The PDK used here is ASAP7 with modified .lib files: the timing, capacitance and power values were changed, while the .lef, .gds and wire RC files are unchanged. All results below are for the modified .lib, and differ from what the original PDK gives.

[src/rtl/pipe_stage_reg.sv]
// rtl/pipe_stage_reg.sv - parametrised pipeline stage register with valid, flush, forwarding and perf counters
//
// Purpose:
//   Edge-triggered register placed between two pipeline stages. Each cycle it
//   loads, holds, or replaces its contents with a bubble, depending on the
//   global stall vector and the flush input. It exposes a forwarding compare
//   for its pending register write, and it counts hold cycles and inserted
//   bubbles with saturating counters.
//
// Ports:
//   clk, rst        clock, synchronous active-high reset
//   stall           global stall vector (bit i stalls stage i)
//   flush           replace the incoming instruction with a bubble
//   in_*            upstream instruction fields
//   out_*           registered instruction fields
//   fwd_num         register number queried by the forwarding unit
//   fwd_hit/data    pending-write match and its value
//   hold_cnt        saturating count of HOLD cycles
//   bubble_cnt      saturating count of bubbles inserted by stall or flush
//   cnt_clr         synchronous clear of both counters

module pipe_stage_reg #(
    parameter int DATA_W    = 32,
    parameter int OP_W      = 5,
    parameter int STALL_W   = 6,
    parameter int STAGE_IDX = 3,
    parameter int CNT_W     = 16
) (
    input  logic               clk,
    input  logic               rst,
    input  logic [STALL_W-1:0] stall,
    input  logic               flush,
    input  logic               in_valid,
    input  logic [OP_W-1:0]    in_op,
    input  logic [4:0]         in_wnum,
    input  logic               in_wreg,
    input  logic [DATA_W-1:0]  in_wdata,
    input  logic [DATA_W-1:0]  in_addr,
    input  logic [DATA_W-1:0]  in_sdata,
    output logic               out_valid,
    output logic [OP_W-1:0]    out_op,
    output logic [4:0]         out_wnum,
    output logic               out_wreg,
    output logic [DATA_W-1:0]  out_wdata,
    output logic [DATA_W-1:0]  out_addr,
    output logic [DATA_W-1:0]  out_sdata,
    input  logic [4:0]         fwd_num,
    output logic               fwd_hit,
    output logic [DATA_W-1:0]  fwd_data,
    output logic [CNT_W-1:0]   hold_cnt,
    output logic [CNT_W-1:0]   bubble_cnt,
    input  logic               cnt_clr
);

    // The register needs the stall bit of the stage after its input stage,
    // so STAGE_IDX+1 must still fall inside the stall vector.
    generate
        if (STAGE_IDX > STALL_W - 2) begin : g_bad_stage_idx
            $error("pipe_stage_reg: STAGE_IDX must be in 0..STALL_W-2");
        end
    endgenerate

    typedef enum logic [1:0] {
        ACT_LOAD   = 2'd0,
        ACT_HOLD   = 2'd1,
        ACT_BUBBLE = 2'd2,
        ACT_FLUSH  = 2'd3
    } act_e;

    localparam logic [CNT_W-1:0] CNT_MAX = {CNT_W{1'b1}};

    logic               s_in;
    logic               s_out;
    act_e               act;

    logic               valid_q, valid_d;
    logic [OP_W-1:0]    op_q, op_d;
    logic [4:0]         wnum_q, wnum_d;
    logic               wreg_q, wreg_d;
    logic [DATA_W-1:0]  wdata_q, wdata_d;
    logic [DATA_W-1:0]  addr_q, addr_d;
    logic [DATA_W-1:0]  sdata_q, sdata_d;
    logic [CNT_W-1:0]   hold_cnt_q, hold_cnt_d;
    logic [CNT_W-1:0]   bubble_cnt_q, bubble_cnt_d;

    assign s_in  = stall[STAGE_IDX];
    assign s_out = stall[STAGE_IDX+1];

    // Action select. The stall controller never sends s_in=0 with s_out=1.
    // If it does, the register still loads, so the input stage cannot lose
    // an instruction.
    always_comb begin
        act = ACT_LOAD;
        if (flush) begin
            act = ACT_FLUSH;
        end else if (s_in && !s_out) begin
            act = ACT_BUBBLE;
        end else if (s_in && s_out) begin
            act = ACT_HOLD;
        end
    end

    always_comb begin
        valid_d      = valid_q;
        op_d         = op_q;
        wnum_d       = wnum_q;
        wreg_d       = wreg_q;
        wdata_d      = wdata_q;
        addr_d       = addr_q;
        sdata_d      = sdata_q;
        hold_cnt_d   = hold_cnt_q;
        bubble_cnt_d = bubble_cnt_q;

        case (act)
            ACT_FLUSH, ACT_BUBBLE: begin
                valid_d = 1'b0;
                op_d    = '0;
                wnum_d  = '0;
                wreg_d  = 1'b0;
                wdata_d = '0;
                addr_d  = '0;
                sdata_d = '0;
                if (bubble_cnt_q != CNT_MAX) begin
                    bubble_cnt_d = bubble_cnt_q + 1'b1;
                end
            end
            ACT_HOLD: begin
                if (hold_cnt_q != CNT_MAX) begin
                    hold_cnt_d = hold_cnt_q + 1'b1;
                end
            end
            default: begin
                // An invalid upstream slot loads as all-zero fields. It is not
                // counted as a bubble because this register did not insert it.
                valid_d = in_valid;
                op_d    = in_valid ? in_op    : '0;
                wnum_d  = in_valid ? in_wnum  : '0;
                wdata_d = in_valid ? in_wdata : '0;
                addr_d  = in_valid ? in_addr  : '0;
                sdata_d = in_valid ? in_sdata : '0;
                // Writes to r0 are squashed here, so downstream never sees them.
                wreg_d  = in_wreg && in_valid && (in_wnum != 5'd0);
            end
        endcase

        if (cnt_clr) begin
            hold_cnt_d   = '0;
            bubble_cnt_d = '0;
        end
    end

    always_ff @(posedge clk) begin
        if (rst) begin
            valid_q      <= 1'b0;
            op_q         <= '0;
            wnum_q       <= '0;
            wreg_q       <= 1'b0;
            wdata_q      <= '0;
            addr_q       <= '0;
            sdata_q      <= '0;
            hold_cnt_q   <= '0;
            bubble_cnt_q <= '0;
        end else begin
            valid_q      <= valid_d;
            op_q         <= op_d;
            wnum_q       <= wnum_d;
            wreg_q       <= wreg_d;
            wdata_q      <= wdata_d;
            addr_q       <= addr_d;
            sdata_q      <= sdata_d;
            hold_cnt_q   <= hold_cnt_d;
            bubble_cnt_q <= bubble_cnt_d;
        end
    end

    assign out_valid  = valid_q;
    assign out_op     = op_q;
    assign out_wnum   = wnum_q;
    assign out_wreg   = wreg_q;
    assign out_wdata  = wdata_q;
    assign out_addr   = addr_q;
    assign out_sdata  = sdata_q;
    assign hold_cnt   = hold_cnt_q;
    assign bubble_cnt = bubble_cnt_q;

    assign fwd_hit  = valid_q && wreg_q && (wnum_q == fwd_num) && (fwd_num != 5'd0);
    assign fwd_data = fwd_hit ? wdata_q : '0;

endmodule

[config.mk]
export PLATFORM = asap7
export DESIGN_NAME = pipe_stage_reg
export DESIGN_NICKNAME = d
export VERILOG_FILES = /design/src/rtl/pipe_stage_reg.sv
export SDC_FILE = /design/constraint.sdc
export NUM_CORES = 1
export LEC_CHECK = 0
export BC_NLDM_LIB_FILES = /design/modified/asap7sc7p5t_AO_RVT_FF_nldm_211120.lib /design/modified/asap7sc7p5t_INVBUF_RVT_FF_nldm_220122.lib /design/modified/asap7sc7p5t_OA_RVT_FF_nldm_211120.lib /design/modified/asap7sc7p5t_SIMPLE_RVT_FF_nldm_211120.lib /design/modified/asap7sc7p5t_SEQ_RVT_FF_nldm_220123.lib
export BUFFER_PORTS_ARGS = -buffer_cell BUFx2_ASAP7_75t_R
export CORE_MARGIN = 1
export CORE_UTILIZATION = 40
export CORNER = BC
export DETAILED_ROUTE_END_ITERATION = 8
export GPL_TIMING_DRIVEN = 0
export PLACE_DENSITY_LB_ADDON = 0.05
export SYNTH_ARGS = -nofsm -noshare
export SYNTH_HDL_FRONTEND = slang
export SYNTH_SLANG_ARGS = --single-unit
export TNS_END_PERCENT = 30
[constraint.sdc]
# times in ps, capacitances in fF
create_clock -name clk -period 355 [get_ports clk]
set_input_delay 35.5 -clock clk [delete_from_list [all_inputs] [get_ports clk]]
set_output_delay 35.5 -clock clk [all_outputs]
set_load 10 [all_outputs]
[asap7_excerpts/config.mk]
# Excerpt of asap7/config.mk
# The design's config.mk overrides what is set with ?=.
export DONT_USE_CELLS          = *x1p*_ASAP7* *xp*_ASAP7*
export DONT_USE_CELLS          += SDF* ICG*
export IO_PLACER_H             ?= M4
export IO_PLACER_V             ?= M5
export PLACE_DENSITY ?= 0.60
export MIN_ROUTING_LAYER       ?= M2
export MIN_CLK_ROUTING_LAYER   ?= M4
export MAX_ROUTING_LAYER       ?= M7
[asap7_excerpts/tech.lef]
# Excerpt of asap7/lef/asap7_tech_1x_201209.lef
LAYER M2
  TYPE ROUTING ;
  DIRECTION HORIZONTAL ;
  WIDTH 0.018 ;
  PITCH 0.045 0.036 ;
END M2
LAYER M3
  TYPE ROUTING ;
  DIRECTION VERTICAL ;
  PITCH 0.036 ;
  WIDTH 0.018 ;
END M3
LAYER M4
  TYPE ROUTING ;
  DIRECTION HORIZONTAL ;
  PITCH 0.048 ;
  WIDTH 0.024 ;
END M4
LAYER M5
  TYPE ROUTING ;
  DIRECTION VERTICAL ;
  PITCH 0.048 ;
  WIDTH 0.024 ;
END M5
LAYER M6
  TYPE ROUTING ;
  DIRECTION HORIZONTAL ;
  PITCH 0.064 ;
  WIDTH 0.032 ;
END M6
LAYER M7
  TYPE ROUTING ;
  DIRECTION VERTICAL ;
  PITCH 0.064 ;
  WIDTH 0.032 ;
  TYPE ROUTING ;
  DIRECTION VERTICAL ;
END M7
# Excerpt of asap7/lef/asap7sc7p5t_28_R_1x_220121a.lef
SITE asap7sc7p5t
  CLASS CORE ;
  SIZE 0.054 BY 0.270 ;
END asap7sc7p5t
[asap7_excerpts/setRC.tcl]
# Excerpt of asap7/setRC.tcl
# kohm/um and fF/um, for estimates until the routed wires are extracted.
set_layer_rc -layer M2 -resistance 4.62311E-02 -capacitance 1.84542E-01
set_layer_rc -layer M3 -resistance 3.63251E-02 -capacitance 1.53955E-01
set_layer_rc -layer M4 -resistance 2.03083E-02 -capacitance 1.89434E-01
set_layer_rc -layer M5 -resistance 1.93005E-02 -capacitance 1.71593E-01
set_layer_rc -layer M6 -resistance 1.18619E-02 -capacitance 1.76146E-01
set_layer_rc -layer M7 -resistance 1.25311E-02 -capacitance 1.47030E-01
set_wire_rc -signal -resistance 3.23151E-02 -capacitance 1.73323E-01
set_wire_rc -clock -resistance 5.13971E-02 -capacitance 1.44549E-01
[asap7_excerpts/modified/cells.lib]
/* Modified .lib (not the original ASAP7 values) */
/* Excerpt of the modified library that the flow read. Cells: for some kinds of gate, the type with
   the most total area after synthesis (run 1). Some cells of the worst setup path after layout (run
   1) are included. Delay tables are given for some arcs of that path, cut to the rows and columns
   near its slews and loads. Where several tables fit an arc's edges, the slowest sets its delay;
   tables that set no delay on this path are left out. The other tables are samples, cut to their
   first index points. All files have the units and conditions of the first. Everything else is left
   out. */
/* /design/modified/asap7sc7p5t_AO_RVT_FF_nldm_211120.lib (modified) */
library (asap7sc7p5t_AO_RVT_FF_nldm_211120) {
  delay_model : table_lookup;
  capacitive_load_unit (1,ff);
  leakage_power_unit : "1pW";
  time_unit : "1ps";
  voltage_unit : "1V";
  nom_voltage : 0.77;
  lu_table_template (delay_template_7x7_x1) {
    variable_1 : input_net_transition;
    variable_2 : total_output_net_capacitance;
  }
  cell (AO21x1_ASAP7_75t_R) {
    area : 0.08748;
    leakage_power () {
      value : 67.2524;
    }
    pin (Y) {
      direction : output;
      function : "(A1 * A2) + (B)";
      max_capacitance : 46.08;
      timing () {
        related_pin : "A1";
        timing_sense : positive_unate;
        timing_type : combinational;
        cell_rise (delay_template_7x7_x1) {
          index_1 ("5, 10");
          index_2 ("0.72, 1.44");
          values ( \
            "13.1669, 15.5959", \
            "14.1044, 16.5374" \
          );
        }
      }
    }
    pin (A1) {
      direction : input;
      capacitance : 0.682009;
    }
    pin (A2) {
      direction : input;
      capacitance : 0.69759;
    }
    pin (B) {
      direction : input;
      capacitance : 0.697909;
    }
  }
}
/* /design/modified/asap7sc7p5t_INVBUF_RVT_FF_nldm_220122.lib (modified) */
library (asap7sc7p5t_INVBUF_RVT_FF_nldm_211120) {
  lu_table_template (delay_template_7x7_x1) {
    variable_1 : input_net_transition;
    variable_2 : total_output_net_capacitance;
  }
  cell (BUFx2_ASAP7_75t_R) {
    area : 0.0729;
    leakage_power () {
      value : 34.7914;
    }
    pin (Y) {
      direction : output;
      function : "A";
      max_capacitance : 92.16;
    }
    pin (A) {
      direction : input;
      capacitance : 0.767466;
    }
  }
  cell (BUFx3_ASAP7_75t_R) {
    area : 0.08748;
    pin (Y) {
      direction : output;
      function : "A";
      max_capacitance : 92.16;
      timing () {
        related_pin : "A";
        timing_sense : positive_unate;
        timing_type : combinational;
        cell_rise (delay_template_7x7_x1) {
          index_1 ("10, 20");
          index_2 ("5.76, 11.52");
          values ( \
            "19.2542, 25.0389", \
            "22.2299, 27.9678" \
          );
        }
      }
    }
    pin (A) {
      direction : input;
      capacitance : 0.922372;
    }
  }
  cell (BUFx6f_ASAP7_75t_R) {
    area : 0.1458;
    pin (Y) {
      direction : output;
      function : "A";
      max_capacitance : 184.32;
      timing () {
        related_pin : "A";
        timing_sense : positive_unate;
        timing_type : combinational;
        cell_fall (delay_template_7x7_x1) {
          index_1 ("20, 40, 80");
          index_2 ("11.52, 23.04");
          values ( \
            "22.6666, 27.9524", \
            "27.7143, 33.1142", \
            "34.8618, 40.4506" \
          );
        }
      }
    }
    pin (A) {
      direction : input;
      capacitance : 1.7731;
    }
  }
  cell (INVx1_ASAP7_75t_R) {
    area : 0.04374;
    leakage_power () {
      value : 18.5912;
    }
    pin (Y) {
      direction : output;
      function : "!A";
      max_capacitance : 46.08;
      timing () {
        related_pin : "A";
        timing_sense : negative_unate;
        timing_type : combinational;
        cell_rise (delay_template_7x7_x1) {
          index_1 ("5, 10, 20");
          index_2 ("0.72, 1.44");
          values ( \
            "4.42733, 6.11076", \
            "5.68724, 7.54427", \
            "7.47025, 9.93696" \
          );
        }
      }
    }
    pin (A) {
      direction : input;
      capacitance : 0.786273;
    }
  }
}
/* /design/modified/asap7sc7p5t_OA_RVT_FF_nldm_211120.lib (modified) */
library (asap7sc7p5t_OA_RVT_FF_nldm_211120) {
  lu_table_template (delay_template_7x7_x1) {
    variable_1 : input_net_transition;
    variable_2 : total_output_net_capacitance;
  }
  cell (OAI21x1_ASAP7_75t_R) {
    area : 0.11664;
    leakage_power () {
      value : 57.692;
    }
    pin (Y) {
      direction : output;
      function : "(!A1 * !A2) + (!B)";
      max_capacitance : 46.08;
      timing () {
        related_pin : "A1";
        timing_sense : negative_unate;
        timing_type : combinational;
        cell_rise (delay_template_7x7_x1) {
          index_1 ("5, 10, 20");
          index_2 ("0.72, 1.44");
          values ( \
            "6.78545, 8.49064", \
            "8.12527, 9.80371", \
            "10.3613, 12.4373" \
          );
        }
      }
    }
    pin (A1) {
      direction : input;
      capacitance : 1.5738;
    }
    pin (A2) {
      direction : input;
      capacitance : 1.37023;
    }
    pin (B) {
      direction : input;
      capacitance : 1.75119;
    }
  }
}
/* /design/modified/asap7sc7p5t_SIMPLE_RVT_FF_nldm_211120.lib (modified) */
library (asap7sc7p5t_SIMPLE_RVT_FF_nldm_250407) {
  lu_table_template (delay_template_7x7) {
    variable_1 : input_net_transition;
    variable_2 : total_output_net_capacitance;
  }
  power_lut_template (power_template_7x7) {
    variable_1 : input_transition_time;
    variable_2 : total_output_net_capacitance;
  }
  cell (AND2x2_ASAP7_75t_R) {
    area : 0.08748;
    cell_leakage_power : 68.5421;
    leakage_power () {
      value : 68.5421;
    }
    pin (Y) {
      direction : output;
      function : "(A * B)";
      max_capacitance : 92.16;
      timing () {
        related_pin : "A";
        timing_sense : positive_unate;
        timing_type : combinational;
        cell_rise (delay_template_7x7) {
          index_1 ("5, 10, 20");
          index_2 ("1.44, 2.88");
          values ( \
            "13.9268, 16.3115", \
            "14.8564, 17.2388", \
            "16.5154, 18.9104" \
          );
        }
      }
      internal_power () {
        related_pin : "B";
        rise_power (power_template_7x7) {
          index_1 ("5, 10, 20");
          index_2 ("1.44, 2.88, 5.76");
          values ( \
            "0.554375, 0.572888, 0.590706", \
            "0.545992, 0.562174, 0.581796", \
            "0.535443, 0.545452, 0.566469" \
          );
        }
      }
    }
    pin (A) {
      direction : input;
      capacitance : 0.639046;
    }
    pin (B) {
      direction : input;
      capacitance : 0.652022;
    }
  }
  cell (NAND2x1_ASAP7_75t_R) {
    area : 0.08748;
    cell_leakage_power : 40.1625;
    leakage_power () {
      value : 40.1625;
    }
    pin (Y) {
      direction : output;
      function : "(!A) + (!B)";
      max_capacitance : 46.08;
      timing () {
        related_pin : "A";
        timing_sense : negative_unate;
        timing_type : combinational;
        cell_rise (delay_template_7x7) {
          index_1 ("5, 10");
          index_2 ("0.72, 1.44, 2.88");
          values ( \
            "7.057, 8.87905, 12.4209", \
            "8.54852, 10.3815, 13.9474" \
          );
        }
      }
    }
    pin (A) {
      direction : input;
      capacitance : 1.02503;
    }
    pin (B) {
      direction : input;
      capacitance : 1.02652;
    }
  }
  cell (NOR2x1_ASAP7_75t_R) {
    area : 0.08748;
    cell_leakage_power : 18.3492;
    leakage_power () {
      value : 18.3492;
    }
    pin (Y) {
      direction : output;
      function : "(!A * !B)";
      max_capacitance : 46.08;
      timing () {
        related_pin : "B";
        timing_sense : negative_unate;
        timing_type : combinational;
        cell_rise (delay_template_7x7) {
          index_1 ("10, 20, 40");
          index_2 ("0.72, 1.44");
          values ( \
            "9.48247, 12.1648", \
            "11.7632, 15.3542", \
            "14.8187, 19.4865" \
          );
        }
      }
      internal_power () {
        related_pin : "B";
        rise_power (power_template_7x7) {
          index_1 ("5, 10");
          index_2 ("0.72, 1.44, 2.88");
          values ( \
            "0.891649, 0.912255, 0.928828", \
            "0.868739, 0.885827, 0.908347" \
          );
        }
      }
    }
    pin (A) {
      direction : input;
      capacitance : 1.02407;
    }
    pin (B) {
      direction : input;
      capacitance : 1.03794;
    }
  }
  cell (OR3x1_ASAP7_75t_R) {
    area : 0.08748;
    cell_leakage_power : 45.1402;
    leakage_power () {
      value : 45.1402;
    }
    pin (Y) {
      direction : output;
      function : "(A) + (B) + (C)";
      max_capacitance : 46.08;
    }
    pin (A) {
      direction : input;
      capacitance : 0.699454;
    }
    pin (B) {
      direction : input;
      capacitance : 0.65611;
    }
    pin (C) {
      direction : input;
      capacitance : 0.691507;
    }
  }
  cell (OR4x1_ASAP7_75t_R) {
    area : 0.10206;
    pin (Y) {
      direction : output;
      function : "(A) + (B) + (C) + (D)";
      max_capacitance : 46.08;
      timing () {
        related_pin : "C";
        timing_sense : positive_unate;
        timing_type : combinational;
        cell_fall (delay_template_7x7) {
          index_1 ("10, 20");
          index_2 ("0.72, 1.44, 2.88");
          values ( \
            "24.3501, 27.0471, 31.4742", \
            "26.0111, 28.7047, 33.1321" \
          );
        }
      }
    }
    pin (A) {
      direction : input;
      capacitance : 0.702915;
    }
    pin (B) {
      direction : input;
      capacitance : 0.6566;
    }
    pin (C) {
      direction : input;
      capacitance : 0.655197;
    }
    pin (D) {
      direction : input;
      capacitance : 0.674574;
    }
  }
  cell (OR5x2_ASAP7_75t_R) {
    area : 0.13122;
    pin (Y) {
      direction : output;
      function : "(A) + (B) + (C) + (D) + (E)";
      max_capacitance : 92.16;
      timing () {
        related_pin : "B";
        timing_sense : positive_unate;
        timing_type : combinational;
        cell_fall (delay_template_7x7) {
          index_1 ("5, 10, 20, 40");
          index_2 ("5.76, 11.52");
          values ( \
            "41.5008, 50.1886", \
            "42.4337, 51.119", \
            "44.3787, 53.0564", \
            "48.5024, 57.1967" \
          );
        }
      }
    }
    pin (A) {
      direction : input;
      capacitance : 0.606971;
    }
    pin (B) {
      direction : input;
      capacitance : 0.559121;
    }
    pin (C) {
      direction : input;
      capacitance : 0.556993;
    }
    pin (D) {
      direction : input;
      capacitance : 0.55686;
    }
    pin (E) {
      direction : input;
      capacitance : 0.601771;
    }
  }
  cell (XNOR2x1_ASAP7_75t_R) {
    area : 0.17496;
    pin (Y) {
      direction : output;
      function : "(A * B) + (!A * !B)";
      max_capacitance : 46.08;
      timing () {
        related_pin : "A";
        timing_sense : positive_unate;
        timing_type : combinational;
        when : "B";
        cell_fall (delay_template_7x7) {
          index_1 ("20, 40");
          index_2 ("0.72, 1.44, 2.88");
          values ( \
            "21.5083, 23.585, 27.3845", \
            "26.3929, 28.5209, 32.3841" \
          );
        }
      }
    }
    pin (A) {
      direction : input;
      capacitance : 1.81572;
    }
    pin (B) {
      direction : input;
      capacitance : 1.83518;
    }
  }
  cell (XNOR2x2_ASAP7_75t_R) {
    area : 0.16038;
    cell_leakage_power : 112.686;
    leakage_power () {
      value : 112.686;
    }
    pin (Y) {
      direction : output;
      function : "(A * B) + (!A * !B)";
      max_capacitance : 92.16;
    }
    pin (A) {
      direction : input;
      capacitance : 1.16882;
    }
    pin (B) {
      direction : input;
      capacitance : 1.09549;
    }
  }
}
/* /design/modified/asap7sc7p5t_SEQ_RVT_FF_nldm_220123.lib (modified) */
library (asap7sc7p5t_SEQ_RVT_FF_nldm_220123) {
  lu_table_template (delay_template_7x7) {
    variable_1 : input_net_transition;
    variable_2 : total_output_net_capacitance;
  }
  power_lut_template (passive_power_template_7x1) {
    variable_1 : input_transition_time;
  }
  cell (DFFHQNx1_ASAP7_75t_R) {
    area : 0.2916;
    leakage_power () {
      value : 73.842;
    }
    pin (QN) {
      direction : output;
      function : "IQN";
      max_capacitance : 46.08;
    }
    pin (CLK) {
      direction : input;
      capacitance : 0.662953;
      internal_power () {
        when : "(!D * !QN)";
        fall_power (passive_power_template_7x1) {
          index_1 ("5, 10, 20");
          values ( \
            "0.722639, 0.716806, 0.711614" \
          );
        }
      }
    }
    pin (D) {
      direction : input;
      capacitance : 0.789114;
    }
    ff (IQN,IQNN) {
      clocked_on : "CLK";
      next_state : "!D";
    }
  }
  cell (DFFHQNx2_ASAP7_75t_R) {
    area : 0.30618;
    pin (QN) {
      direction : output;
      function : "IQN";
      max_capacitance : 92.16;
      timing () {
        related_pin : "CLK";
        timing_sense : non_unate;
        timing_type : rising_edge;
        cell_fall (delay_template_7x7) {
          index_1 ("10, 20");
          index_2 ("1.44, 2.88");
          values ( \
            "55.5481, 61.02", \
            "59.2119, 64.6829" \
          );
        }
      }
    }
    pin (CLK) {
      direction : input;
      capacitance : 0.662888;
    }
    pin (D) {
      direction : input;
      capacitance : 0.789372;
    }
    ff (IQN,IQNN) {
      clocked_on : "CLK";
      next_state : "!D";
    }
  }
}
Results with the modified .lib:
The excerpt's cells in the synthesized netlist (run 1)
Cells by type: DFFHQNx1 (number 140, total area 40.824 sq um); NOR2x1 (number 146, total area 12.772 sq um); AND2x2 (number 112, total area 9.798 sq um); AO21x1 (number 107, total area 9.360 sq um); INVx1 (number 145, total area 6.342 sq um); BUFx2 (number 41, total area 2.989 sq um); OAI21x1 (number 14, total area 1.633 sq um); OR3x1 (number 14, total area 1.225 sq um); OR4x1 (number 11, total area 1.123 sq um); XNOR2x2 (number 6, total area 0.962 sq um); NAND2x1 (number 9, total area 0.787 sq um); XNOR2x1 (number 4, total area 0.700 sq um); BUFx3 (number 4, total area 0.350 sq um); BUFx6f (number 1, total area 0.146 sq um); OR5x2 (number 1, total area 0.131 sq um); other types (12) (number 53, total area 5.599 sq um); all cells (number 808, total area 94.741 sq um).

Slew, load and delay along the final worst setup path (run 1)
Loads are pin plus wire capacitance. Wire resistance can move a delay away from a plain table lookup.

Kind: register to output. Clock arrival at the launching flip-flop: 76.1 ps.

Arcs: DFFHQNx2 (timing arc CLK to QN, edge in and out rise to fall, wire delay to the input 0.0 ps, input transition 16.1 ps, load 2.83 fF, cell delay 63.0 ps, arrival at the output 139.1 ps); XNOR2x1 (timing arc A to Y, edge in and out fall to fall, wire delay to the input 0.1 ps, input transition 27.7 ps, load 0.76 fF, cell delay 23.5 ps, arrival at the output 162.7 ps); OR4x1 (timing arc C to Y, edge in and out fall to fall, wire delay to the input 0.1 ps, input transition 12.6 ps, load 1.09 fF, cell delay 26.1 ps, arrival at the output 188.9 ps); OR5x2 (timing arc B to Y, edge in and out fall to fall, wire delay to the input 0.2 ps, input transition 11.5 ps, load 10.04 fF, cell delay 47.9 ps, arrival at the output 237.0 ps); BUFx6f (timing arc A to Y, edge in and out fall to fall, wire delay to the input 2.6 ps, input transition 38.5 ps, load 12.53 fF, cell delay 26.9 ps, arrival at the output 266.4 ps); NOR2x1 (timing arc B to Y, edge in and out fall to rise, wire delay to the input 2.7 ps, input transition 19.2 ps, load 1.29 fF, cell delay 14.3 ps, arrival at the output 283.4 ps); BUFx3 (timing arc A to Y, edge in and out rise to rise, wire delay to the input 0.1 ps, input transition 19.3 ps, load 10.23 fF, cell delay 26.0 ps, arrival at the output 309.6 ps).

Arrival time: 310.5 ps. Required time: 319.5 ps. Path slack: 9.0 ps.

Results with the modified .lib:
==> results.md, run 1 <==
Cells and area:
- At the end of the flow, the number of nets in the layout was 1461.
- The count of cells in the finished layout, fillers not included, comes to 1463.
- The antenna diode instance count is 0.
- The area taken by flip-flops and latches is 40.8 sq um.
- Leaving out fill and tap cells, the most frequent cells in the layout are 521 x BUFx2_ASAP7_75t_R, 146 x NOR2x1_ASAP7_75t_R, 145 x INVx1_ASAP7_75t_R, 139 x DFFHQNx1_ASAP7_75t_R, 112 x AND2x2_ASAP7_75t_R.
- The final core area utilization is 0.615.
- The filler cells instantiated in the layout total 1333.
- Of the cells placed in the final design, the portion with a size suffix greater than 1 is 0.541.
- The library cell used most frequently in the layout, excluding fill and tap cells, is BUFx2_ASAP7_75t_R.
- Relative to the synthesized area, the layout overhead comes to 50.6%.
- Summing all multi-input logic gate instances after layout gives 44.1 sq um.

Synth:
- Synthesis handed over a netlist of 808 instances.
- The count of yosys warnings during synthesis is 1.
- Summing every instance area after synthesis gives 94.7 sq um.
- The number of library cell types mapped by synthesis is 27.
- For this run, the register share of the synthesized area comes to 0.431.
- The mean area per synthesized cell is 0.117 sq um.
- The synthesized netlist net count is 931.
- The register bit count reported by yosys is 140.

Routing:
- The number of optimization iterations in the first detailed-route pass is 2.
- After detailed routing, the number of remaining DRC violations is 0.
- The mean routed wirelength per cell is 1.68 um.
- The number of antenna-violating nets in the routed design is 0.
- The final layout contains routed wiring with a total length of 2.46 mm.
- The initial DRC count is 120.
- The via count is 8353.
- Dividing the detail-routed via count by the number of cells gives 5.71.

Clocking:
- The clock network latency to the later pin of the worst-skew pair is 79 ps.
- TritonCTS built the clock tree.
- In this run the deepest clock path goes through 2 buffers.
- After clock tree synthesis, the clock-pin slew on the worst setup and hold paths is 16 ps.
- The number of levels in the clock H-tree is 4.
- The number of buffers inserted during clock tree synthesis is 17.
- The root buffer cell chosen for the clock tree is BUFx4_ASAP7_75t_R.
- For this design, the sink count on the clock tree is 140.

Floorplanning:
- The chip width is 17.4 um.
- The floorplan step defined a die boundary enclosing 302 sq um.
- The number of primary I/O pins is 296.
- For this configuration, the core starts out at a cell density of 0.409.
- The total core area is 232 sq um.
- The die is 17.4 um tall.
- The row count is 56.

Global routing:
- The first global-routing pass estimated 3.86 mm of wire.
- The via count of the first global-routing pass was 8269.
- The total overflow reported by the global router is 0.
- The total routing usage reported by global routing is 0.0981.
- Entering global routing, the biggest net connects 17 pins.

Timing:
- Of the available clock period, the critical path in the final layout requires 0.975.
- Setup repair after global routing left no endpoint under its margin.
- The final critical path time including I/O delays and setup is 346 ps.
- The normalized max-slew margin is 0.774.
- The final-report setup violation count is 0.
- The final hold slack is 6.01 ps.
- At the pin with the least slew margin, the transition time is 72.3 ps.
- The max-slew violation total from the final report came to 0.
- Based on the critical path, the design can be clocked at up to 2890 MHz.
- The number of hold violations in the final report is 0.
- The clock arrives with 7.04 ps of skew.

Place:
- Including well taps, the total number of placed cells is 1211.
- The half-perimeter wire length after detailed placement is 1.80 mm.
- The routability congestion estimate is 0.552.
- The count of port buffers added during placement is 291.

Power:
- The share of total power dissipated in combinational logic is 0.134.
- Of the total power, the share spent switching nets is 0.295.
- Summed over all nets, the switching power comes to 0.453 mW.
- The power density over cell area is 10800 mW/mm^2.
- For this design the static power due to leakage is 49.0 nW.
- The power share of the sequential group is 0.395.
- The cell-internal power is 1.08 mW.
- The share of power burned in the clock network is 0.471.
- The worst-case IR drop observed on VDD is 4.66 mV.

Hold path:
- The tightest min-delay check is of the in2reg type.

Critical path:
- The worst setup path is launched from a register.
- The highest fanout seen on the critical path is 10.
- Data arrives at the worst endpoint at 310 ps.
- The required time at the endpoint of the critical path is 320 ps.
- STA classifies the critical path endpoint as an output port.
- The worst setup path is of the reg2out kind.

Job:
- The count of maximum capacitance violations is 0.

Outcome:
- The flow ran to the end, and the final reports show no timing, DRC or antenna violations.
## worst max-delay path, stage by stage (launching register included)
cell and delay [ps]:
DFFHQNx2_ASAP7_75t_R 63, XNOR2x1_ASAP7_75t_R 24, OR4x1_ASAP7_75t_R 26, OR5x2_ASAP7_75t_R 48
BUFx6f_ASAP7_75t_R 27, NOR2x1_ASAP7_75t_R 14, BUFx3_ASAP7_75t_R 26
## cell type report
class                           count  share of cell area
Clock inverter                     11              0.0174
Inverter                          145              0.0445
Tap cell                          112              0.0229
Multi-Input combinational cell    477               0.309
Sequential cell                   140               0.286
Timing Repair Buffer              512               0.265
Buffer                             45              0.0251
Clock buffer                       21              0.0299
## layer usage
metal / track usage / routed length (um) / up-vias
M1: - / - / 3529
M2: 0.219 / 988 / 4162
M3: 0.183 / 1060 / 489
M4: 0.0458 / 264 / 173
M5: 0.0354 / 143 / 0
M6: 0 / 0 / 0
M7: 0 / 0 / -
## Yosys cell counts
library cell,count,share of area
NOR2x1_ASAP7_75t_R,146,0.13
INVx1_ASAP7_75t_R,145,0.067
DFFHQNx1_ASAP7_75t_R,140,0.43
AND2x2_ASAP7_75t_R,112,0.10
AO21x1_ASAP7_75t_R,107,0.099
BUFx2_ASAP7_75t_R,41,0.032
AND3x1_ASAP7_75t_R,17,0.016
OAI21x1_ASAP7_75t_R,14,0.017
OR3x1_ASAP7_75t_R,14,0.013
OR4x1_ASAP7_75t_R,11,0.012
NAND2x1_ASAP7_75t_R,9,0.0083
OA21x2_ASAP7_75t_R,7,0.0075
OR5x1_ASAP7_75t_R,6,0.0074
XNOR2x2_ASAP7_75t_R,6,0.010
OA211x2_ASAP7_75t_R,5,0.0062
AOI21x1_ASAP7_75t_R,4,0.0049
BUFx3_ASAP7_75t_R,4,0.0037
OR2x2_ASAP7_75t_R,4,0.0037
XNOR2x1_ASAP7_75t_R,4,0.0074
OR4x2_ASAP7_75t_R,3,0.0037
AND5x1_ASAP7_75t_R,2,0.0025
NOR3x1_ASAP7_75t_R,2,0.0034
AND4x1_ASAP7_75t_R,1,0.0011
BUFx6f_ASAP7_75t_R,1,0.0015
OR2x4_ASAP7_75t_R,1,0.0012
OR2x6_ASAP7_75t_R,1,0.0018
OR5x2_ASAP7_75t_R,1,0.0014
## worst paths after layout
| kind | startpoint | end | slack (ps) | cells past startpoint |
|---|---|---|---|---|
| worst min register to register | hold_cnt[6] | hold_cnt[7] | 57 | 2 |
| worst min-delay path | in_wreg | out_wreg | 6 | 5 |
| worst max register to register | bubble_cnt[1] | bubble_cnt[15] | 113 | 6 |
| worst max-delay path | out_wnum[3] | fwd_data[22] | 9 | 6 |
## power by group through the flow
stage | clock (mW) | combinational [mW] | sequential [mW]
after floorplan | 0 | 0.0958 | 0.627
after global placement | 0 | 0.148 | 0.628
after detailed placement | 0 | 0.148 | 0.628
after CTS | 0.732 | 0.206 | 0.608
after global routing | 0.750 | 0.214 | 0.607
final | 0.723 | 0.206 | 0.607
## sequential cells by signal, indices dropped and copies added (netlist names)
name / flops
out_wreg: 1
out_wdata: 32
bubble_cnt: 16
out_addr: 32
out_sdata: 32
out_wnum: 5
hold_cnt: 16
out_op: 5
out_valid: 1
## per-stage QoR
step | setup TNS, ps | instance area, sq um | power (mW) | setup slack, ps
detailed placement | 0 | 119 | 0.776 | 70.8
CTS | -0.494 | 143 | 1.55 | -0.494
global route | 0 | 143 | 1.57 | 0.0673
global placement | 0 | 119 | 0.776 | 70.1
floorplan | 0 | 94.7 | 0.723 | 85.9
finish | 0 | 143 | 1.54 | 9.01
## repair_timing
action,CTS,global route
setup buffers,2,0
gates resized for setup,31,6
setup endpoints to repair,30,30
hold buffers,219,0
hold endpoints to repair,110,0
## logic make-up after synthesis
group	after synthesis	synth area share
AND/OR/NAND/NOR	330	0.313
buffers and inverters	191	0.104
flip-flops	140	0.431
AO/OA/AOI/OAI	137	0.135
XOR/XNOR	10	0.0175
(Power assumes the default switching activity.)
==> run 2, diff against run 1 <==
- PLACE_DENSITY_LB_ADDON: 0.05 -> 0.15
- SLEW_MARGIN: unset -> 20
- clock period: 355 -> 320 ps (I/O delays scaled with it)
Results with the modified .lib:
==> results.md, run 2 (synthesis gave the netlist of run 1 again) <==
Outcome:
- The run finished, with violations left.
- The checks that failed: setup timing.

Floorplanning:
- The number of primary I/O pins was 296 (unchanged).
- The chip width is 17.4 um (unchanged).
- The y dimension of the die is 17.4 um (unchanged).
- The total core area was 232 sq um (unchanged).
- The row count is 56 (unchanged).
- The die outline area is 302 sq um (unchanged).
- The initial cell density of the core was 0.409 (unchanged).

Power:
- The share of total power in combinational logic is 0.132 (-0.002).
- The leakage power figure is 49.5 nW (+0.97%).
- The worst IR drop on VDD is 4.45 mV (-4.4%).
- The power spent charging and discharging nets was 0.489 mW (+8.1%).
- The cell-internal power came to 1.27 mW (+18%).
- The share of power burned in the clock network is 0.486 (+0.015).
- The post-layout total power was 1.76 mW (+15%).
- The net switching fraction of the power is 0.277 (-0.0172).
- The power density over cell area is 12300 mW/mm^2 (+14%).
- The power share of the sequential group is 0.382 (-0.013).

Cells and area:
- The leading cell type in the layout, fill and taps excluded is BUFx2_ASAP7_75t_R.
- The number of filler instances in the final layout was 1264 (-5.2%).
- The post-route non-filler standard cell count is 1473 (+0.68%).
- The final net count is 1472 (+0.75%).
- The area taken by multi-input logic gates is 44.1 sq um (unchanged).
- The final core area utilization came to 0.619 (+0.00409).
- In the layout the commonest cells are 528 x BUFx2_ASAP7_75t_R, 146 x NOR2x1_ASAP7_75t_R, 145 x INVx1_ASAP7_75t_R, 139 x DFFHQNx1_ASAP7_75t_R, 112 x AND2x2_ASAP7_75t_R.
- The proportion of layout cells with a drive suffix above 1 was 0.544 (+0.00337).
- The area taken by flip-flops and latches is 40.8 sq um (unchanged).
- The area added between synthesis and finish is 51.6%.
- The antenna diode instance count came to 0 (unchanged).

Critical path:
- The total buffers and inverters traversed by the critical path is 3 (+1).
- The longest individual stage delay on the worst path is 63 ps (about the same).
- The worst setup path is captured at an output port.
- The slowest stage of the critical path belongs to the cell DFFHQNx2_ASAP7_75t_R.
- The critical path ends at fwd_data[17].
- The required time at the endpoint of the critical path came to 288 ps (-32 ps).
- The setup slack of the worst register-to-register path is 73 ps (-40 ps).
- The cell seen most often among critical-path stages is BUFx3_ASAP7_75t_R.
- The number of cells on the critical path is 7 (+1).
- The highest fanout seen on the critical path is 10 (unchanged).
- The signal on the critical path passes through BUFx3 -> AND4x1 -> OA21x2 -> OR5x2 -> BUFx6f -> NOR2x1 -> BUFx3.
- In this run the worst setup path begins at out_wnum[3].
- The startpoint type of the worst setup path is a register.
- The critical path class is reg2out.
- On the critical path the largest part of the delay comes from buffers and inverters.
- The logic depth of the worst register-to-register path came to 6 (unchanged).
- The endpoint arrival time on the critical path is 305 ps (-6 ps).
- The reg-to-reg endpoint is bubble_cnt[15].
- In this run the critical register-to-register path is launched from bubble_cnt[9].

Place:
- The routability congestion estimate is 0.547 (-0.92%).
- The half-perimeter wire length after detailed placement is 1.80 mm (+0.13%).
- The count of port buffers added during placement was 291 (unchanged).
- The worst slack after detailed placement is 38.4 ps (-32.4 ps).
- The total placed cells including tap cells is 1211 (unchanged).

Timing:
- The max-slew violation total from the final report is 0 (unchanged).
- Setup repair after global routing could not meet its margin everywhere.
- The number of hold violations in the final report is 0 (unchanged).
- The final setup skew is 5.32 ps (-1.71 ps).
- After layout, the minimum clock period comes to 337 ps.
- The final-report setup violation count is 32 (+32).
- The least setup slack across all paths after layout is -16.6 ps (-25.6 ps).
- Derived from the worst setup path, the maximum achievable clock frequency is 2970 MHz.
- The total negative slack is -455 ps (-455 ps).
- Of the available clock period, the critical path in the final layout requires 1.05.
- The transition time at the pin with the least slew margin is 74.5 ps (+2.18 ps).
- The normalized max-slew margin is 0.767 (-0.00682).

Clocking:
- The number of levels in the clock H-tree came to 4 (unchanged).
- The clock root buffer is BUFx4_ASAP7_75t_R.
- The maximum buffer depth of the clock tree is 2 (unchanged).
- The number of buffers inserted during clock tree synthesis is 17 (unchanged).
- The clock tree from TritonCTS is built.
- The number of sinks on the clock net is 140 (unchanged).
- The clock-pin slew on the worst setup and hold paths is 18 ps (+2 ps).
- The clock network latency to the later pin of the worst-skew pair is 77 ps (about the same).

Routing:
- The via count is 8492 (+1.7%).
- The initial DRC count is 152 (+27%).
- The number of antenna-violating nets in the routed design is 0 (unchanged).
- The mean routed wirelength per cell came to 1.70 um (+1.1%).
- The number of optimization iterations in the first detailed-route pass is 3 (+1).
- The via density per instance came to 5.77 (+0.97%).
- The uppermost layer routed is M5.
- The detailed-routing wirelength on M2 was 977 um (-1.1%).
- The sum of M3 wire segment lengths after detailed routing was 1.16 mm (+8.7%).
- The remaining routing DRC violations was 0 (unchanged).
- The routed wire length on M4 is 224 um (-15%).
- The total length of routed wires is 2.51 mm (+1.8%).

Global routing:
- The largest net degree at the start of global routing is 17 (unchanged).
- The total overflow reported by the global router is 0 (unchanged).
- The total routing usage reported by global routing came to 0.100 (+0.00209).
- The wire length of the first global-routing pass is 3.95 mm (+2.1%).
- The via count of the first global-routing pass was 8491 (+2.7%).

Job:
- The count of maximum capacitance violations is 0 (unchanged).

Hold path:
- The classification of the worst-slack hold path is in2reg.
[run 2: cell types whose count changed in the layout (fill, tap and decap cells not counted), sizes merged]
cell     change
CKINVDC      -2
INV          -2
BUF         +14
[run 2: stage by stage]
step                      instance area, sq um  hold WS, ps
after CTS                                  143        0.871
after detailed placement                   119         53.3
after global placement                     119         53.3
after global routing                       144       0.0772
after floorplan                           94.7         39.7
final                                      144         2.25
[run 2: per-layer routing]
| metal | vias to the layer above | global-route usage |
|---|---|---|
| M7 | - | 0 |
| M6 | 0 | 0 |
| M5 | 0 | 0.0346 |
| M4 | 176 | 0.0344 |
| M3 | 500 | 0.199 |
| M2 | 4265 | 0.221 |
| M1 | 3551 | - |
[run 2: worst min path at each step]
stage                         startpoint        endpoint  slack (ps)  cells past startpoint
after CTS                        in_wreg        out_wreg         0.9                      5
final                         in_addr[6]     out_addr[6]           2                      5
after floorplan                  cnt_clr  bubble_cnt[15]          40                      2
after global routing        in_sdata[15]   out_sdata[15]        0.08                      5
after global placement    bubble_cnt[15]  bubble_cnt[15]          53                      1
after detailed placement  bubble_cnt[15]  bubble_cnt[15]          53                      1
[run 2: worst register-to-register path, delay by kind of cell, from the launching register on]
kind | cells | stage delay, ps
AOI/OAI and AO/OA | 1 | 10
buffers and inverters | 1 | 16
DFF | 1 | 80
and+or+nand+nor | 4 | 129
[run 2: repair_timing]
item                       CTS  global route
hold endpoints to repair   114            10
setup endpoints to repair   33            33
hold buffers               219            10
setup buffers                3             0
pin swaps                    1             0
gates resized for setup     41             1
[run 2: layout make-up]
cell class | instances | share of cell area
Clock buffer | 24 | 0.0363
Clock inverter | 7 | 0.0108
Multi-Input combinational cell | 477 | 0.307
Inverter | 145 | 0.0442
Timing Repair Buffer | 523 | 0.270
Buffer | 45 | 0.0250
Tap cell | 112 | 0.0227
Sequential cell | 140 | 0.284
[run 2: power by group through the flow]
stage	combinational, mW	sequential (mW)	clock (mW)
CTS	0.229	0.674	0.864
detailed placement	0.164	0.697	0
floorplan	0.106	0.696	0
global placement	0.164	0.697	0
finish	0.232	0.674	0.857
global route	0.241	0.674	0.886
==> run 3, diff against run 2 <==
- clock period: 320 -> 290 ps (I/O delays scaled with it)
Results with the modified .lib:
==> results.md, run 3 (synthesis gave the netlist of run 1 again) <==
Critical path:
- The signal on the critical path passes through BUFx3 -> AND4x1 -> OA21x2 -> OR5x2 -> BUFx6f -> NOR2x1 -> BUFx3.
- The endpoint arrival time on the critical path is 307 ps (+2 ps).
- The required time at the endpoint of the critical path is 261 ps (-27 ps).
- STA classifies the critical path endpoint as an output port.
- The highest fanout seen on the critical path is 10 (unchanged).
- The cell seen most often among critical-path stages is BUFx3_ASAP7_75t_R.
- The longest individual stage delay on the worst path is 63 ps (about the same).
- The critical path class is reg2out.
- The startpoint type of the worst setup path is a register.
- The critical-path cell with the highest stage delay is DFFHQNx2_ASAP7_75t_R.

Clocking:
- The cell sitting at the root of the clock tree is a BUFx4_ASAP7_75t_R.
- The number of levels in the clock H-tree was 4 (unchanged).
- The number of sinks on the clock net came to 140 (unchanged).
- TritonCTS built the clock tree.
- The clock-pin slew on the worst setup and hold paths is 16 ps (-2 ps).
- The clock network latency to the later pin of the worst-skew pair is 77 ps (about the same).
- The maximum buffer depth of the clock tree is 2 (unchanged).
- The number of buffers inserted during clock tree synthesis came to 17 (unchanged).

Cells and area:
- The final net count is 1526 (+3.7%).
- Compared with the post-synthesis result, the final layout area differs by 55.7%.
- The area of all placed cells without fillers is 148 sq um (+2.7%).
- The leading cell type in the layout, fill and taps excluded is BUFx2_ASAP7_75t_R.
- The antenna diode instance count came to 0 (unchanged).
- The area taken by flip-flops and latches is 40.8 sq um (unchanged).
- The number of filler instances in the final layout is 1255 (-0.71%).
- The proportion of layout cells with a drive suffix above 1 is 0.562 (+0.0174).
- The top cell types in the final layout, fill and taps aside, are 582 x BUFx2_ASAP7_75t_R, 146 x NOR2x1_ASAP7_75t_R, 145 x INVx1_ASAP7_75t_R, 139 x DFFHQNx1_ASAP7_75t_R, 112 x AND2x2_ASAP7_75t_R.
- The area taken by multi-input logic gates is 44.1 sq um (unchanged).

Power:
- The leakage power figure is 50.7 nW (+2.5%).
- The worst IR drop on VDD is 4.94 mV (+11%).
- The power density over cell area is 13300 mW/mm^2 (+8.1%).

Global routing:
- The largest net degree at the start of global routing is 17 (unchanged).
- The wire length of the first global-routing pass is 4.01 mm (+1.6%).
- The via count of the first global-routing pass is 8770 (+3.3%).
- The total overflow reported by the global router was 0 (unchanged).
- The total routing usage reported by global routing is 0.102 (+0.00158).

Routing:
- The detailed-routing wirelength on M2 came to 976 um (-0.10%).
- The uppermost layer routed is M5.
- The via count is 8838 (+4.1%).
- The number of optimization iterations in the first detailed-route pass is 3 (unchanged).
- The total length of routed wires is 2.60 mm (+3.8%).
- The routed wire length on M4 was 247 um (+10%).
- The mean routed wirelength per cell is 1.70 um (+0.12%).
- The remaining routing DRC violations is 0 (unchanged).
- The number of antenna-violating nets in the routed design came to 0 (unchanged).
- The initial DRC count is 153 (+0.66%).
- The via density per instance is 5.79 (+0.39%).
- The sum of M3 wire segment lengths after detailed routing is 1.22 mm (+5.1%).

Timing:
- The normalized max-slew margin is 0.767 (about the same).
- The max-slew violation total from the final report is 0 (unchanged).
- The final-report setup violation count is 33 (+3.1%).
- The number of hold violations in the final report is 0 (unchanged).
- The transition time at the pin with the least slew margin is 74.6 ps (+0.130 ps).
- Based on the critical path, the design can be clocked at up to 2980 MHz.
- For the finished layout, the period the worst path requires is 336 ps.
- The final hold slack is 2.03 ps (-0.220 ps).
- The least setup slack across all paths after layout is -45.6 ps (-29.0 ps).
- The final setup skew is 5.32 ps (-0.00675 ps).
- The total negative slack came to -1384 ps (-929 ps).
- Dividing the final minimum period by the clock period gives 1.16.
- Setup repair after global routing could not meet its margin everywhere.

Place:
- The worst slack after detailed placement is 11.4 ps (-27.0 ps).
- The count of port buffers added during placement is 291 (unchanged).
- The routability congestion estimate came to 0.547 (unchanged).
- The area after detailed placement came to 119 sq um (unchanged).
- The half-perimeter wire length after detailed placement was 1.80 mm (unchanged).

Outcome:
- The run finished, with violations left.
- The final reports fail on setup timing.

Floorplanning:
- The y dimension of the die is 17.4 um (unchanged).
- The chip width is 17.4 um (unchanged).
- The initial cell density of the core is 0.409 (unchanged).
- The die outline area is 302 sq um (unchanged).
- The total core area is 232 sq um (unchanged).
- The number of primary I/O pins came to 296 (unchanged).
- The row count was 56 (unchanged).

Job:
- The count of maximum capacitance violations is 0 (unchanged).

Hold path:
- The classification of the worst-slack hold path is in2reg.
==> run 3: cell count changes in the layout (fill, tap and decap cells not counted) <==
cell               change
BUFx2_ASAP7_75t_R     +54
==> run 3: metrics by stage <==
stage / power [mW] / std cells / utilization
after floorplan: 0.885 / 808 / -
after global placement: 0.950 / 1211 / 0.514
after detailed placement: 0.950 / 1211 / 0.514
after CTS: 1.95 / 1494 / 0.626
after global routing: 2.00 / 1527 / 0.636
final: 1.96 / 1527 / 0.636
==> run 3: worst paths after layout <==
path	from	endpoint	slack, ps	depth (start not counted)
setup / recovery	out_wnum[3]	fwd_data[18]	-46	7
hold / removal	in_wdata[14]	out_wdata[14]	2	5
setup reg to reg	bubble_cnt[9]	bubble_cnt[15]	43	6
hold reg to reg	hold_cnt[3]	hold_cnt[3]	58	2
==> run 3: power by group <==
group	internal [mW]	leakage [nW]	switching (mW)	total, mW
sequential	0.733	11.3	0.0105	0.744
clock	0.544	2.34	0.402	0.947
combinational	0.137	37.1	0.131	0.268
total	1.41	50.7	0.544	1.96
==> run 3: critical path: cells and delay by family (launching register included) <==
family / cells / cell delay, ps
compound gates: 1 / 14
flops: 1 / 63
simple gates: 3 / 71
buf+inv: 3 / 73
==> run 3: area by class of cell <==
type	count	area share
multi-input cells	477	0.299
repair buffers	577	0.289
flip-flops and latches	140	0.277
inverters	145	0.0430
clock buffers	24	0.0354
plain buffers	45	0.0243
well taps	112	0.0221
clock inverters	7	0.0105
==> run 3: timing repair <==
action,CTS,global route
pin swaps,1,0
setup endpoints to repair,33,33
hold endpoints to repair,118,29
cloned,0,0
resized for setup,42,0
hold buffers,250,33
setup buffers,3,0
==> run 3: metal layers <==
metal  vias to the layer above  global-route usage
M7                           -                   0
M6                           0                   0
M5                           0              0.0374
M4                         186              0.0345
M3                         560               0.205
M2                        4433               0.220
M1                        3659                   -
